--- src/rtl/sdram_arb_pkg.sv ---
// Shared types and the round-robin pick function for the SDRAM port arbiter.
package sdram_arb_pkg;

   localparam int unsigned MAX_PORTS = 8;

   typedef enum logic [1:0] {
      IDLE,
      ISSUE,
      WAIT,
      DONE
   } state_t;

   typedef struct packed {
      logic       valid;
      logic [2:0] idx;
   } pick_t;

   // First set request bit searching upward from ptr+1, wrapping modulo ports.
   function automatic pick_t rr_pick(input logic [MAX_PORTS-1:0] req,
                                     input logic [2:0]           ptr,
                                     input int unsigned          ports = MAX_PORTS);
      pick_t       r;
      int unsigned cand;
      logic [2:0]  c3;
      r = '0;
      for (int unsigned k = 1; k <= MAX_PORTS; k++) begin
         if (k <= ports) begin
            cand = (32'(ptr) + k) % ports;
            c3   = cand[2:0];
            if (!r.valid && req[c3]) begin
               r.valid = 1'b1;
               r.idx   = c3;
            end
         end
      end
      return r;
   endfunction

endpackage

--- src/rtl/rr_arbiter.sv ---
// Combinational PORTS-wide round-robin pick; the port after i_ptr has top priority.
module rr_arbiter
   import sdram_arb_pkg::*;
#(
   parameter int unsigned PORTS = 5,
   localparam int unsigned IW   = $clog2(PORTS)
) (
   input  logic [PORTS-1:0] i_req,
   input  logic [IW-1:0]    i_ptr,
   output logic             o_valid,
   output logic [IW-1:0]    o_idx
);

   logic [MAX_PORTS-1:0] w_req_ext;
   logic [2:0]           w_ptr_ext;
   pick_t                w_pick;

   assign w_req_ext = MAX_PORTS'(i_req);
   assign w_ptr_ext = 3'(i_ptr);
   assign w_pick    = rr_pick(w_req_ext, w_ptr_ext, PORTS);
   assign o_valid   = w_pick.valid;
   assign o_idx     = w_pick.idx[IW-1:0];

endmodule

--- src/rtl/sdram_port_arbiter.sv ---
// Shares one SDRAM controller port among PORTS requesters. Round-robin grant,
// accesses launch on the clkref slot boundary, WAIT is bounded by TIMEOUT.
module sdram_port_arbiter
   import sdram_arb_pkg::*;
#(
   parameter int unsigned PORTS     = 5,
   parameter int unsigned ADDRWIDTH = 22,
   parameter int unsigned SLOTLEN   = 6,
   parameter int unsigned TIMEOUT   = 1023
) (
   input  logic                       clk,
   input  logic                       reset,
   input  logic [PORTS-1:0]           req,
   input  logic [PORTS-1:0]           we,
   input  logic [PORTS*ADDRWIDTH-1:0] addr,
   input  logic [PORTS*16-1:0]        din,
   input  logic [PORTS*2-1:0]         be,
   output logic [PORTS-1:0]           ack,
   output logic [15:0]                dout,
   output logic                       mem_req,
   output logic                       mem_we,
   output logic [ADDRWIDTH-1:0]       mem_addr,
   output logic [15:0]                mem_din,
   output logic [1:0]                 mem_be,
   input  logic                       mem_ack,
   input  logic [15:0]                mem_dout,
   output logic                       clkref,
   output logic [$clog2(PORTS)-1:0]   grant_idx,
   output logic                       timeout_err
);

   localparam int unsigned IW = $clog2(PORTS);
   localparam int unsigned PW = $clog2(SLOTLEN);
   localparam int unsigned TW = $clog2(TIMEOUT + 1);

   state_t                 r_state, w_next;
   logic [PW-1:0]          r_phase;
   logic                   r_clkref;
   logic [IW-1:0]          r_ptr;
   logic [IW-1:0]          r_grant;
   logic [TW-1:0]          r_tmo;
   logic                   r_mem_req;
   logic                   r_mem_we;
   logic [ADDRWIDTH-1:0]   r_mem_addr;
   logic [15:0]            r_mem_din;
   logic [1:0]             r_mem_be;
   logic [PORTS-1:0]       r_ack;
   logic [15:0]            r_dout;
   logic                   r_terr;

   logic                   w_pick_valid;
   logic [IW-1:0]          w_pick_idx;
   logic                   w_phase_end;
   logic                   w_tmo_hit;
   logic                   w_latch, w_issue, w_ok, w_abort;

   rr_arbiter #(.PORTS(PORTS)) u_rr (
      .i_req   (req),
      .i_ptr   (r_ptr),
      .o_valid (w_pick_valid),
      .o_idx   (w_pick_idx)
   );

   assign w_phase_end = (r_phase == PW'(SLOTLEN - 1));
   assign w_tmo_hit   = (r_tmo == TW'(TIMEOUT - 1));

   // Free-running slot phase and registered clkref (high while phase==0).
   always_ff @(posedge clk or posedge reset) begin
      if (reset) begin
         r_phase  <= '0;
         r_clkref <= 1'b0;
      end else begin
         r_phase  <= w_phase_end ? '0 : r_phase + 1'b1;
         r_clkref <= w_phase_end;
      end
   end

   // FSM state register.
   always_ff @(posedge clk or posedge reset) begin
      if (reset) r_state <= IDLE;
      else       r_state <= w_next;
   end

   // Next state and datapath strobes; mem_ack takes precedence over the timeout.
   always_comb begin
      w_next  = r_state;
      w_latch = 1'b0;
      w_issue = 1'b0;
      w_ok    = 1'b0;
      w_abort = 1'b0;
      case (r_state)
         IDLE:  if (w_pick_valid) begin w_latch = 1'b1; w_next = ISSUE; end
         ISSUE: if (w_phase_end)  begin w_issue = 1'b1; w_next = WAIT;  end
         WAIT: begin
            if (mem_ack)        begin w_ok    = 1'b1; w_next = DONE; end
            else if (w_tmo_hit) begin w_abort = 1'b1; w_next = DONE; end
         end
         DONE:    w_next = IDLE;
         default: w_next = IDLE;
      endcase
   end

   // Saturating count of cycles spent in WAIT.
   always_ff @(posedge clk or posedge reset) begin
      if (reset)                 r_tmo <= '0;
      else if (r_state != WAIT)  r_tmo <= '0;
      else if (r_tmo != '1)      r_tmo <= r_tmo + 1'b1;
   end

   // Grant capture, controller request, completion pulse, read data and error flag.
   always_ff @(posedge clk or posedge reset) begin
      if (reset) begin
         r_ptr      <= IW'(PORTS - 1);
         r_grant    <= '0;
         r_mem_req  <= 1'b0;
         r_mem_we   <= 1'b0;
         r_mem_addr <= '0;
         r_mem_din  <= '0;
         r_mem_be   <= '0;
         r_ack      <= '0;
         r_dout     <= '0;
         r_terr     <= 1'b0;
      end else begin
         r_ack <= '0;
         if (w_latch) begin
            r_ptr      <= w_pick_idx;
            r_grant    <= w_pick_idx;
            r_mem_we   <= we[w_pick_idx];
            r_mem_addr <= addr[w_pick_idx*ADDRWIDTH +: ADDRWIDTH];
            r_mem_din  <= din[w_pick_idx*16 +: 16];
            r_mem_be   <= be[w_pick_idx*2 +: 2];
         end
         if (w_issue) r_mem_req <= 1'b1;
         if (w_ok || w_abort) begin
            r_mem_req <= 1'b0;
            r_ack     <= PORTS'(1) << r_grant;
         end
         if (w_ok && !r_mem_we) r_dout <= mem_dout;
         if (w_abort) begin
            r_dout <= '0;
            r_terr <= 1'b1;
         end
      end
   end

   assign ack         = r_ack;
   assign dout        = r_dout;
   assign mem_req     = r_mem_req;
   assign mem_we      = r_mem_we;
   assign mem_addr    = r_mem_addr;
   assign mem_din     = r_mem_din;
   assign mem_be      = r_mem_be;
   assign clkref      = r_clkref;
   assign grant_idx   = r_grant;
   assign timeout_err = r_terr;

endmodule

--- config.mk ---
export PLATFORM = ihp-sg13g2
export DESIGN_NAME = sdram_port_arbiter
export DESIGN_NICKNAME = d
export VERILOG_FILES = /design/src/rtl/sdram_arb_pkg.sv /design/src/rtl/rr_arbiter.sv /design/src/rtl/sdram_port_arbiter.sv
export SDC_FILE = /design/constraint.sdc
export NUM_CORES = 1
export LEC_CHECK = 0
export BUFFER_PORTS_ARGS = -buffer_cell sg13g2_buf_2
export CAP_MARGIN = 20
export CORE_ASPECT_RATIO = 0.5
export CORE_MARGIN = 24
export CORE_UTILIZATION = 44
export CTS_CLUSTER_DIAMETER = 100
export DETAILED_ROUTE_END_ITERATION = 7
export PLACE_DENSITY_LB_ADDON = 0.05
export SETUP_SLACK_MARGIN = 0.2
export SLEW_MARGIN = 0
export SYNTH_ARGS = -nofsm -noshare
export SYNTH_HDL_FRONTEND = slang
export SYNTH_SLANG_ARGS = --single-unit
--- constraint.sdc ---
create_clock -name clk -period 1.81 [get_ports clk]
set_input_delay 0.181 -clock clk [delete_from_list [all_inputs] [get_ports clk]]
set_output_delay 0.181 -clock clk [all_outputs]
set_load 0.01 [all_outputs]
# After elaboration in Yosys (flattened, before gate mapping)
# Cells that the tools add are included.
# Widths: inputs -> output; s select.
# totals
regBits	86
wordCells	102
# op_classes
add_sub_neg	7
multipliers	1
div_mod_pow	5
order_cmp	6
eq_ne	10
n_shift	4
muxes	39
reduce_logical	16
# op_table
operator	count
$mod 32x3->32 const B	5
$shiftx 110x9->22	1
$shiftx 80x8->16	1
$mux 16	2
$lt 3x4->1 const B	6
$mux 10	2
$mux 4	5
$bmux 1 s3	6
$mux 1	17
$add 10x1->10 const B	1
$eq 10x10->1 const B	1
$ne 10x10->1 const B	1
$shiftx 10x5->2	1
$add 3x2->4 const B	2
$add 3x3->4 const B	2
$mux 2	4
$pmux 2 s4	1
$mul 3x4->7 const B	1
$reduce_bool 2->1	3
$logic_and 1x1->1	5
$logic_not 1->1	5
$mux 5	1
$shl 1x3->5 const A	1
$add 3x1->4 const B	1
other kinds (11)	13

# Logic depth before layout (Yosys ltp)
# Gate-level depths: netlist of run 1.
# logic_depth
word_depth	19
depth_mapped	14
ltp_nobuf	9

# By module
# Synthesis of run 1 repeated with hierarchy kept, for this count alone.
# hier_totals
cells_unflattened	525
area_unflattened_um2	9397.0
# by_module_without_submodules
mod	n_inst	cells_per_inst	area_per_inst_um2
sdram_port_arbiter	1	421	8266.7
rr_arbiter	1	104	1130.3

# Least setup slack after synthesis of run 1
# Ideal clock, no wire load.
# synth_path
kind	flip-flop to flip-flop
start	register r_ptr[0]
end	register r_mem_addr[0] (netlist: mem_addr[0])
setup_ns	0.128
arrival_time_ns	1.652
required_ns	1.682
path_slack_ns	0.030
path_stages_with_launch	13
n_path_buf	3
synth_period_minus_slack_ns	1.780
cell_sequence	dfrbpq_1 -> buf_8 -> mux2_2 -> a221oi_1 -> nand4_1 -> a22oi_1 -> o21ai_1 -> a21oi_2 -> buf_16 -> buf_16 -> mux2_1 -> a22oi_1 -> a22oi_1
# synth_via
elab_chain_cells	19
# synth_rtl
item	line	source
start, declared	sdram_port_arbiter.sv:39	logic [IW-1:0] r_ptr;
start signal, assigned	sdram_port_arbiter.sv:113	r_ptr <= IW'(PORTS - 1);
start signal, assigned	sdram_port_arbiter.sv:126	r_ptr <= w_pick_idx;
$add 3x1->4	sdram_arb_pkg.sv:28	cand = (32'(ptr) + k) % ports;
$mod 32x3->32	sdram_arb_pkg.sv:28	
$bmux 1 s3	sdram_arb_pkg.sv:30	if (!r.valid && req[c3]) begin
$mux 1 (implied by the code)	sdram_arb_pkg.sv:30	
$mux 4	sdram_arb_pkg.sv:30	
$logic_not 1->1	sdram_arb_pkg.sv:30	
$logic_and 1x1->1	sdram_arb_pkg.sv:30	
$mux 4	sdram_arb_pkg.sv:30	
[... 3 more ...]	-	
$logic_not 1->1	sdram_arb_pkg.sv:30	
$logic_and 1x1->1	sdram_arb_pkg.sv:30	
$mux 4	sdram_arb_pkg.sv:30	
$logic_not 1->1	sdram_arb_pkg.sv:30	
$logic_and 1x1->1	sdram_arb_pkg.sv:30	
$mux 4 *	sdram_arb_pkg.sv:30	
$mul 3x4->7 / $mux 1 (equally long branches)	sdram_port_arbiter.sv:129, sdram_port_arbiter.sv:92	
$shiftx 110x9->22 / $mux 1 (equally long branches)	sdram_port_arbiter.sv:129, sdram_port_arbiter.sv:91	
end signal, assigned	sdram_port_arbiter.sv:129	r_mem_addr <= addr[w_pick_idx*ADDRWIDTH +: ADDRWIDTH];
end, declared	sdram_port_arbiter.sv:44	logic [ADDRWIDTH-1:0] r_mem_addr;
# Every way passes the cells marked *; elsewhere a longest branch is shown, timed or not. The select of a mux whose other input is x is not followed.
# A chain may end at the register's enable or synchronous reset.

# Final worst setup path of run 1
# layout_path
start	register r_ptr[0]
end	register r_mem_din[14] (netlist: mem_din[14])
# layout_via
elab_chain_cells	19
# layout_rtl
item	line	source
$add 3x1->4	sdram_arb_pkg.sv:28	
$mod 32x3->32	sdram_arb_pkg.sv:28	
$bmux 1 s3	sdram_arb_pkg.sv:30	
$mux 1 (implied by the code)	sdram_arb_pkg.sv:30	
$mux 4	sdram_arb_pkg.sv:30	
$logic_not 1->1	sdram_arb_pkg.sv:30	
$logic_and 1x1->1	sdram_arb_pkg.sv:30	
$mux 4	sdram_arb_pkg.sv:30	
[... 2 more ...]	-	
$mux 4	sdram_arb_pkg.sv:30	
$logic_not 1->1	sdram_arb_pkg.sv:30	
$logic_and 1x1->1	sdram_arb_pkg.sv:30	
$mux 4	sdram_arb_pkg.sv:30	
$logic_not 1->1	sdram_arb_pkg.sv:30	
$logic_and 1x1->1	sdram_arb_pkg.sv:30	
$mux 4 *	sdram_arb_pkg.sv:30	
parallel branches: the longest is 2 deep, another holds $shiftx 80x8->16	-	
end signal, assigned	sdram_port_arbiter.sv:130	r_mem_din <= din[w_pick_idx*16 +: 16];
end, declared	sdram_port_arbiter.sv:45	logic [15:0] r_mem_din;
# Mark *: on every way between the ends. The select of a mux whose other input is x is not followed.

==> impl_metrics.toml, run 1 <==
[clocking]
ctsHoldBuffers = 0
clockRootBuffer = "buf_8"
clk_latency_ps = 300
cts_buffer_depth = 2
numCtsBuffers = 17
cts_sinks = 84
htree_num_levels = 4
cts_tree = "done"
clk_pin_slew_worst_paths_ps = 30

[setup_path]
crit_arrival_ps = 2120
worstPathCellList = "mux2_2, a221oi_1, nand4_1, buf_2, a21oi_2, buf_1, and2_1, a21oi_2, buf_2, buf_8, buf_8, mux2_1, a22oi_1, a22oi_1"
path_class = "reg2reg"
critPathMaxStageDelay_ps = 220
endpoint_kind = "flip-flop"
r2r-start = "r_ptr[0]"
start_kind = "flip-flop"
worst_path_max_delay_cell = "dfrbpq_2"
crit_fanout = 8
startpoint = "r_ptr[0]"
worstPathRequired_ps = 1960

[timing]
finalCriticalPeriod_ps = 1960
max_freq_mhz = 509
hold_ws_ps = 52.7
hold_viol_final = 0
setup_viol = 41
drv_slew = 0
finClkSkew_ps = 10.9
layout_setup_ws_ps = -154
drv_fanout = 1
rsz0062_at_grt = "yes"
relSlewSlack_pct = 90.4
worstMarginPinSlew_ps = 241
finalCritPeriodShare_pct = 109

[synthesis]
synthTopCellsByArea = "dfrbpq_1 (41%), mux2_1 (16%), a22oi_1 (9.7%), a21oi_1 (4.9%), inv_1 (3.8%)"
synth_top_area_cell = "dfrbpq_1"
synth_fp_nets = 840
yosysTopAreaCellShare_pct = 40.9
synth_area_mm2 = 0.0101
ys.flop_type = "dfrbpq_1"
synthDistinctLibCells = 33
postSynthAreaPerCell_um2 = 16.5
synthTopCellsByCount = "mux2_1 (91), a22oi_1 (90), dfrbpq_1 (84)"
ys.warnings.count = 1
synth_most_common_cell = "mux2_1"
synth_seq_cells = 84
synth_cells = 611
seq_area_frac_synth_pct = 40.9

[route]
drt_iter0_drc = 325
routed_wl_um = 32200
ant_nets = 0
dr_total_vias = 6040
wire_per_inst_um = 30.5
drc = 0
first_pass_iters = 4
avgViaCountPerCell = 5.72

[worst_hold_path]
min-delay-start = "mem_dout[0]"
hold_class = "in2reg"

[place]
place_hpwl_um = 26300
portBuffers = 296
pre_cts_ws_ps = -112
gp_congestion = 0.585

[floorplanning]
die_width_um = 262
die_area_mm2 = 0.0406
core.rowCount = 27
taps = 0
start_util_pct = 46.2
core_area_mm2 = 0.0218
die_y_um = 155
ioPinCount = 297

[global_routing]
grt_usage_pct = 9.90
grt_pass1_vias = 6351
grt_pass1_wl_um = 45800
grt_max_degree = 17
grt_antenna_before_repair = 0
grt_overflow = 0

[final_layout]
drive_above_1_share_pct = 40.2
fillers = 1052
finalCoreUtilization_pct = 70.0
syn2layout_area_growth_pct = 51.4
n_antenna_cell = 0
nets = 1275

[flow_run]
cap_violations = 0

[run_status]
violations = "fanout limit, setup timing"
status = "complete, but fails checks"
==> final timing paths <==
check                          endpoint  slack, ps  depth (start not counted)
max reg2reg                 mem_din[14]       -150                         14
max in group asynchronous      r_tmo[8]       1110                          5
min reg2reg                  r_phase[0]        290                          1
max                         mem_din[14]       -150                         14
min in group asynchronous  mem_addr[16]        130                          2
min                             dout[0]         50                          3
==> critical path: cells and delay by family (launching register included) <==
kind	cells	cell delay (ps)
buffers and inverters	5	510
AOI/OAI and AO/OA	5	510
muxes	2	350
and+or+nand+nor	2	240
DFF	1	220
==> kinds of logic (layout without fill, tap and decap cells) <==
| kind of cell | count (synthesis) | in the layout | synth area share (%) |
|---|---|---|---|
| and+or+nand+nor | 115 | 115 | 9.90 |
| buffers and inverters | 123 | 568 | 11.8 |
| xor gates and xnor gates | 5 | 5 | 0.721 |
| DFF | 84 | 84 | 40.9 |
| AOI/OAI and AO/OA | 190 | 190 | 19.3 |
| muxes | 94 | 94 | 17.4 |
==> metrics by stage <==
step | instances | area [um2] | TNS [ps]
floorplan | 611 | 10100 | 0
global placement | 1009 | 13600 | -1500
detailed placement | 1009 | 13600 | -3400
CTS | 1047 | 14900 | -1440
global route | 1056 | 15300 | -9710
finish | 1056 | 15300 | -4570
==> sequential cells by signal, indices dropped and copies added, names as in the netlist <==
register,flops
ack,5
clkref,1
dout,16
grant_idx,1
mem_addr,22
mem_be,2
mem_din,16
mem_req,1
mem_we,1
r_phase,3
r_ptr,3
r_state,2
r_tmo,10
timeout_err,1
==> layout make-up <==
| type | count | area [um2] | share of cell area [%] |
|---|---|---|---|
| multi-input cells | 404 | 4820 | 31.6 |
| clock inverters | 12 | 65.3 | 0.428 |
| repair buffers | 468 | 5100 | 33.5 |
| clock buffers | 17 | 749 | 4.91 |
| inverters | 71 | 390 | 2.56 |
| flip-flops and latches | 84 | 4120 | 27.0 |
==> per-layer routing <==
metal / vias to the layer above / share of wire (%) / GRT usage (%) / wire (um)
Metal3: 135 / 38 / 14.2 / 12100
Metal1: 3143 / - / - / -
Metal5: - / 0 / 0 / 0
Metal2: 2762 / 60 / 26.8 / 19200
Metal4: 0 / 2.7 / 0.108 / 857
==> layout by cell type, fill, tap and decap left out <==
cell type / n
nand4_1: 4
mux2_1: 89
inv_2: 2
nor2_1: 28
nand3b_1: 2
nor2b_1: 7
nor3_2: 1
or2_1: 2
buf_16: 31
nor4_2: 1
nand2b_1: 11
nand3_1: 24
inv_1: 81
dfrbpq_1: 81
a21oi_1: 50
a22oi_1: 90
buf_8: 31
buf_4: 5
xnor2_1: 3
buf_2: 335
mux4_1: 2
buf_1: 83
mux2_2: 3
a21o_1: 5
o21ai_1: 33
a221oi_1: 6
nor4_1: 1
nor2_2: 2
and3_1: 2
nor3_1: 6
and4_1: 1
a21oi_2: 6
nand2_2: 4
dfrbpq_2: 3
xor2_1: 2
and2_1: 6
nand2_1: 13
==> repair_timing <==
item | in CTS | in global routing
setup buffers | 9 | 9
pin swaps | 13 | 42
setup endpoints to repair | 49 | 53
gates resized for setup | 46 | 35
Power of run 1 is not shown: default switching activity piles up to over one toggle a cycle in this logic, so the estimate is an artifact.
==> run 2, diff against run 1 <==
--- a/config.mk
+++ b/config.mk
@@ -8,8 +8,8 @@
 export BUFFER_PORTS_ARGS = -buffer_cell sg13g2_buf_2
 export CAP_MARGIN = 20
 export CORE_ASPECT_RATIO = 0.5
-export CORE_MARGIN = 24
-export CORE_UTILIZATION = 44
+export CORE_MARGIN = 20
+export CORE_UTILIZATION = 49
 export CTS_CLUSTER_DIAMETER = 100
 export DETAILED_ROUTE_END_ITERATION = 7
 export PLACE_DENSITY_LB_ADDON = 0.05
==> constraint.sdc (replaced) <==
create_clock -name clk -period 2.2 [get_ports clk]
set_input_delay 0.22 -clock clk [delete_from_list [all_inputs] [get_ports clk]]
set_output_delay 0.22 -clock clk [all_outputs]
set_load 0.01 [all_outputs]
==> run 2 against run 1 <==
Net effect:
- the flow finishes with violations (fanout limit)
- via count decreased by 2.0%
- flip-flop and latch count did not move
- fmax grew 3.0%
- critical path type unchanged
- critical path depth shrank 1
- utilization grew 0.68 points
- clock skew down 3.8 ps
- first-iteration DRC count increased by 47%
==> impl_metrics.toml, run 2 (same netlist as run 1, synthesis figures left out) <==
[clocking]
cts_tree = "done"
numCtsBuffers = 17
clk_pin_slew_worst_paths_ps = 30
clockRootBuffer = "buf_8"
clk_latency_ps = 290
htree_num_levels = 4
cts_sinks = 84
cts_buffer_depth = 2

[final_layout]
syn2layout_area_growth_pct = 39.6
largest_reg_flops = 22
multi_input_area_mm2 = 0.00482
fillers = 958
layout_common_cells = "buf_2 (320), mux2_1 (91), a22oi_1 (90)"
n_antenna_cell = 0
nets = 1225
register_area_mm2 = 0.00412
drive_above_1_share_pct = 37.6
finalCoreUtilization_pct = 70.6
final_common_cell = "buf_2"

[route]
drt_iter0_drc = 479
highest-signal-layer = "Metal5"
wl_metal2_um = 16700
route.metal4.wl_um = 1180
first_pass_iters = 5
avgViaCountPerCell = 5.88
drc = 0
wire_per_inst_um = 29.3
metal3_wirelength_um = 11500
routed_wl_um = 29500
ant_nets = 0
dr_total_vias = 5919

[timing]
finalCritPeriodShare_pct = 86.7
finClkSkew_ps = 7.09
drv_slew = 0
fin_tns_setup_ps = 0
relSlewSlack_pct = 86.4
hold_ws_ps = 92.1
finalCriticalPeriod_ps = 1910
rsz0062_at_grt = "yes"
max_freq_mhz = 524
setup_viol = 0
worstMarginPinSlew_ps = 342
hold_viol_final = 0
drv_fanout = 1

[floorplanning]
start_util_pct = 50.6
ioPinCount = 297
taps = 0
die_area_mm2 = 0.0343
die_y_um = 141
core_area_mm2 = 0.0199
core.rowCount = 26
die_width_um = 243

[run_status]
violations = "fanout limit"
status = "complete, but fails checks"

[setup_path]
critPathBufInv = 5
path_class = "reg2reg"
worstPathRequired_ps = 2360
crit_arrival_ps = 2070
start_kind = "flip-flop"
worstPathCellList = "buf_2, mux2_1, mux4_1, buf_1, a22oi_1, o21ai_1, a21oi_2, buf_8, buf_8, buf_4, mux2_1, a22oi_1, a22oi_1"
r2r-start = "r_ptr[0]"
critPathMostFrequentCell = "a22oi_1"
startpoint = "r_ptr[0]"
worst_path_max_delay_cell = "mux4_1"
endpoint_kind = "flip-flop"
path_delay_family = "multiplexers"
crit_fanout = 8
critPathMaxStageDelay_ps = 240

[global_routing]
grt_max_degree = 17
grt_pass1_wl_um = 42500
grt_usage_pct = 10.9
grt_pass1_vias = 6011
grt_antenna_before_repair = 0
grt_overflow = 0

[power]
peakVddDrop_uv = 15100
pwr_density_cell_mw_per_mm2 = 780
leakage_nw = 478

[flow_run]
cap_violations = 0

[place]
place_hpwl_um = 24500
portBuffers = 296
gp_congestion = 0.632

[worst_hold_path]
min-delay-start = "mem_dout[1]"
hold_class = "in2reg"
## run 2: changes by cell type in the layout (fill, tap and decap cells not counted), moves of 3 or more
| cell | delta |
|---|---|
| nand2_1 | +3 |
| buf_4 | +6 |
| buf_2 | -15 |
| buf_8 | -16 |
| buf_16 | -15 |
| nand2_2 | -3 |
| buf_1 | -10 |
## run 2: final timing paths
| kind | endpoint | slack, ps | cells after the start |
|---|---|---|---|
| max in group asynchronous | mem_din[5] | 1360 | 4 |
| setup / recovery | mem_we | 290 | 13 |
| hold reg to reg | timeout_err | 300 | 1 |
| hold / removal | dout[1] | 90 | 3 |
| setup reg to reg | mem_we | 290 | 13 |
| min in group asynchronous | dout[8] | 280 | 2 |
## run 2: stage by stage
step	area (um2)	std cells	power [mW]	setup WS, ps
2_1_floorplan	10100	611	7.75	317
3_3_place_gp	12900	958	8.94	77.7
3_5_place_dp	12900	958	9.02	55.2
4_1_cts	13900	994	10.8	211
5_1_grt	14100	1006	11.5	168
6_report	14100	1006	11.0	292
## run 2: metal layers
metal | global-route usage (%) | vias up
Metal4 | 0.404 | 4
Metal3 | 15.6 | 192
Metal5 | 0 | -
Metal2 | 29.4 | 2689
Metal1 | - | 3034
## run 2: area by class of cell
cell class | instances | share of cell area, %
repair buffers | 418 | 27.9
flip-flops and latches | 84 | 29.3
multi-input cells | 404 | 34.3
clock inverters | 12 | 0.465
inverters | 71 | 2.76
clock buffers | 17 | 5.33
## run 2: timing repair
item / 4_1_cts / 5_1_grt
hold endpoints to repair: 0 / 0
setup endpoints to repair: 40 / 56
hold buffers: 0 / 0
pin swaps: 3 / 14
setup buffers: 7 / 12
gates resized for setup: 10 / 29
## run 2: report_power, final
| group | switching, mW | internal (mW) | total (mW) |
|---|---|---|---|
| clock | 0.497 | 1.10 | 1.60 |
| sequential | 0.214 | 2.89 | 3.10 |
| combinational | 2.87 | 3.39 | 6.26 |
## run 2: worst register-to-register path: stages (launching register included)
cell and delay, ps:
dfrbpq_2 220, buf_2 100, mux2_1 170, mux4_1 240, buf_1 110, a22oi_1 90
o21ai_1 100, a21oi_2 90, buf_8 110, buf_8 90, buf_4 120, mux2_1 170
a22oi_1 110, a22oi_1 70
No activity file was read; power rests on OpenSTA's default activity.
==> run 3, diff against run 2 <==
--- a/config.mk
+++ b/config.mk
@@ -9,7 +9,7 @@
 export CAP_MARGIN = 20
 export CORE_ASPECT_RATIO = 0.5
 export CORE_MARGIN = 20
-export CORE_UTILIZATION = 49
+export CORE_UTILIZATION = 53
 export CTS_CLUSTER_DIAMETER = 100
 export DETAILED_ROUTE_END_ITERATION = 7
 export PLACE_DENSITY_LB_ADDON = 0.05
==> constraint.sdc (replaced) <==
create_clock -name clk -period 2.4 [get_ports clk]
set_input_delay 0.24 -clock clk [delete_from_list [all_inputs] [get_ports clk]]
set_output_delay 0.24 -clock clk [all_outputs]
set_load 0.01 [all_outputs]
==> run 3 against run 2 <==
Net effect:
- the run still ends with fanout limit unresolved
- count of clock-buffer cells in the layout did not move
- first-iteration DRC count fell by 7.5%
- global-route usage rose by 0.57 points
- critical path depth rose by 2
- non-clock buffer count fell by 30
- sequential share of layout area rose by 0.97 points
- die area fell by 5.9%
- total power fell by 14%
- flip-flop and latch count did not move
- register-to-register slack barely moved
- worst setup slack got worse by 4.9 ps
==> impl_metrics.toml, run 3 (same netlist as run 1, synthesis figures left out) <==
[run_status]
status = "complete, but fails checks"
violations = "fanout limit"

[flow_run]
cap_violations = 0

[route]
ant_nets = 0
wl_metal2_um = 16200
first_pass_iters = 5
wire_per_inst_um = 29.2
drc = 0
route.metal4.wl_um = 726
highest-signal-layer = "Metal5"
drt_iter0_drc = 443
avgViaCountPerCell = 5.88
metal3_wirelength_um = 11600
dr_total_vias = 5736
routed_wl_um = 28500

[final_layout]
final_area_mm2 = 0.0136
drive_above_1_share_pct = 36.0
largest_reg_flops = 22
layout_common_cells = "buf_2 (315), mux2_1 (91), a22oi_1 (90)"
syn2layout_area_growth_pct = 35.2
nets = 1195
final_common_cell = "buf_2"
multi_input_area_mm2 = 0.00478
fillers = 832
register_area_mm2 = 0.00412
n_antenna_cell = 0

[place]
gp_congestion = 0.638
portBuffers = 296
place_hpwl_um = 23700
dpl_cell_area_mm2 = 0.0127

[power]
leakage_nw = 404
pwr_density_cell_mw_per_mm2 = 693
peakVddDrop_uv = 16300
finalPower_mw = 9.44

[floorplanning]
start_util_pct = 54.8
die_y_um = 137
die_width_um = 235
taps = 0
die_area_mm2 = 0.0323
core.rowCount = 25
ioPinCount = 297
core_area_mm2 = 0.0184

[timing]
rsz0062_at_grt = "yes"
hold_viol_final = 0
relSlewSlack_pct = 86.5
finalCriticalPeriod_ps = 2110
worstMarginPinSlew_ps = 338
drv_slew = 0
drv_fanout = 1
finalCritPeriodShare_pct = 88.0
fin_tns_setup_ps = 0
finClkSkew_ps = 9.33
hold_ws_ps = 102
setup_viol = 0
max_freq_mhz = 473

[global_routing]
grt_pass1_vias = 5995
grt_max_degree = 17
grt_overflow = 0
grt_usage_pct = 11.5
grt_antenna_before_repair = 0
grt_pass1_wl_um = 42600

[clocking]
htree_num_levels = 4
numCtsBuffers = 17
cts_tree = "done"
clockRootBuffer = "buf_8"
cts_sinks = 84
clk_latency_ps = 300
ctsHoldBuffers = 0
cts_buffer_depth = 2
clk_pin_slew_worst_paths_ps = 30

[setup_path]
worst_r2r_path_depth = 15
worst_path_max_delay_cell = "dfrbpq_2"
start_kind = "flip-flop"
crit_fanout = 8
critPathMaxStageDelay_ps = 230
rr_endpoint = "mem_din[0]"
path_delay_family = "buffers and inverters"
endpoint_kind = "flip-flop"
critPathMostFrequentCell = "buf_2"
r2r-start = "r_ptr[0]"
critPathBufInv = 6
path_class = "reg2reg"
worstPathRequired_ps = 2560
worstPathCellList = "buf_2, buf_2, nor2b_1, nand3_1, nand4_1, buf_1, a21o_1, o21ai_1, a21oi_2, buf_8, buf_1, buf_2, mux2_1, a22oi_1, a22oi_1"
rrSetupSlack_ps = 290
crit_arrival_ps = 2270

[worst_hold_path]
min-delay-start = "mem_dout[3]"
hold_class = "in2reg"
min_to = "dout[3]"
holdPathStages = 3
run 3: cell types whose count changed in the layout (fill, tap and decap cells not counted):
cell,delta
buf_1,-9
buf_4,-8
buf_8,-8
buf_2,-5
a21oi_1,+3
a21oi_2,-3
inv_1,+1
inv_2,-1
nor3_1,+1
nor3_2,-1
nor4_1,+1
nor4_2,-1
run 3: area by class of cell:
type | count | area share (%)
multi-input cells | 404 | 35.1
flip-flops and latches | 84 | 30.3
repair buffers | 388 | 25.8
clock buffers | 17 | 5.51
inverters | 71 | 2.84
clock inverters | 12 | 0.480
run 3: timing repair:
action / 4_1_cts / 5_1_grt
setup buffers: 0 / 2
pin swaps: 0 / 3
cloned: 0 / 0
resized for setup: 2 / 11
hold endpoints to repair: 0 / 0
setup endpoints to repair: 5 / 42
run 3: routing by layer:
| layer | vias to the layer above | global-route usage [%] |
|---|---|---|
| Metal4 | 2 | 0.351 |
| Metal2 | 2644 | 30.1 |
| Metal5 | - | 0 |
| Metal3 | 121 | 17.0 |
| Metal1 | 2969 | - |
run 3: worst max path at each step:
stage	start	end	slack [ps]	cells after the start
floorplan	reset	ack[0]	500	1
global placement	r_ptr[0]	mem_addr[14]	250	14
detailed placement	r_ptr[0]	mem_addr[18]	170	14
CTS	r_ptr[0]	mem_be[0]	190	14
global route	r_ptr[0]	mem_din[2]	180	15
finish	r_ptr[0]	mem_din[0]	290	15
run 3: metrics by stage:
step | worst slack [ps] | util [%] | instances
4_1_cts | 195 | 73.6 | 974
3_3_place_gp | 253 | 69.2 | 945
6_report | 287 | 74.1 | 976
2_1_floorplan | 497 | - | 611
3_5_place_dp | 171 | 69.2 | 945
5_1_grt | 180 | 74.1 | 976
run 3: power breakdown:
part | switching (mW) | total, mW | internal, mW
Sequential | 0.200 | 2.85 | 2.65
Clock | 0.461 | 1.47 | 1.01
Combinational | 2.47 | 5.12 | 2.64
run 3: worst reg2reg max path: stages (launching register included):
cell and delay (ps):
dfrbpq_2 230, buf_2 130, buf_2 120, nor2b_1 150
nand3_1 130, nand4_1 90, buf_1 120, a21o_1 120
o21ai_1 60, a21oi_2 90, buf_8 100, buf_1 110
buf_2 150, mux2_1 190, a22oi_1 120, a22oi_1 80
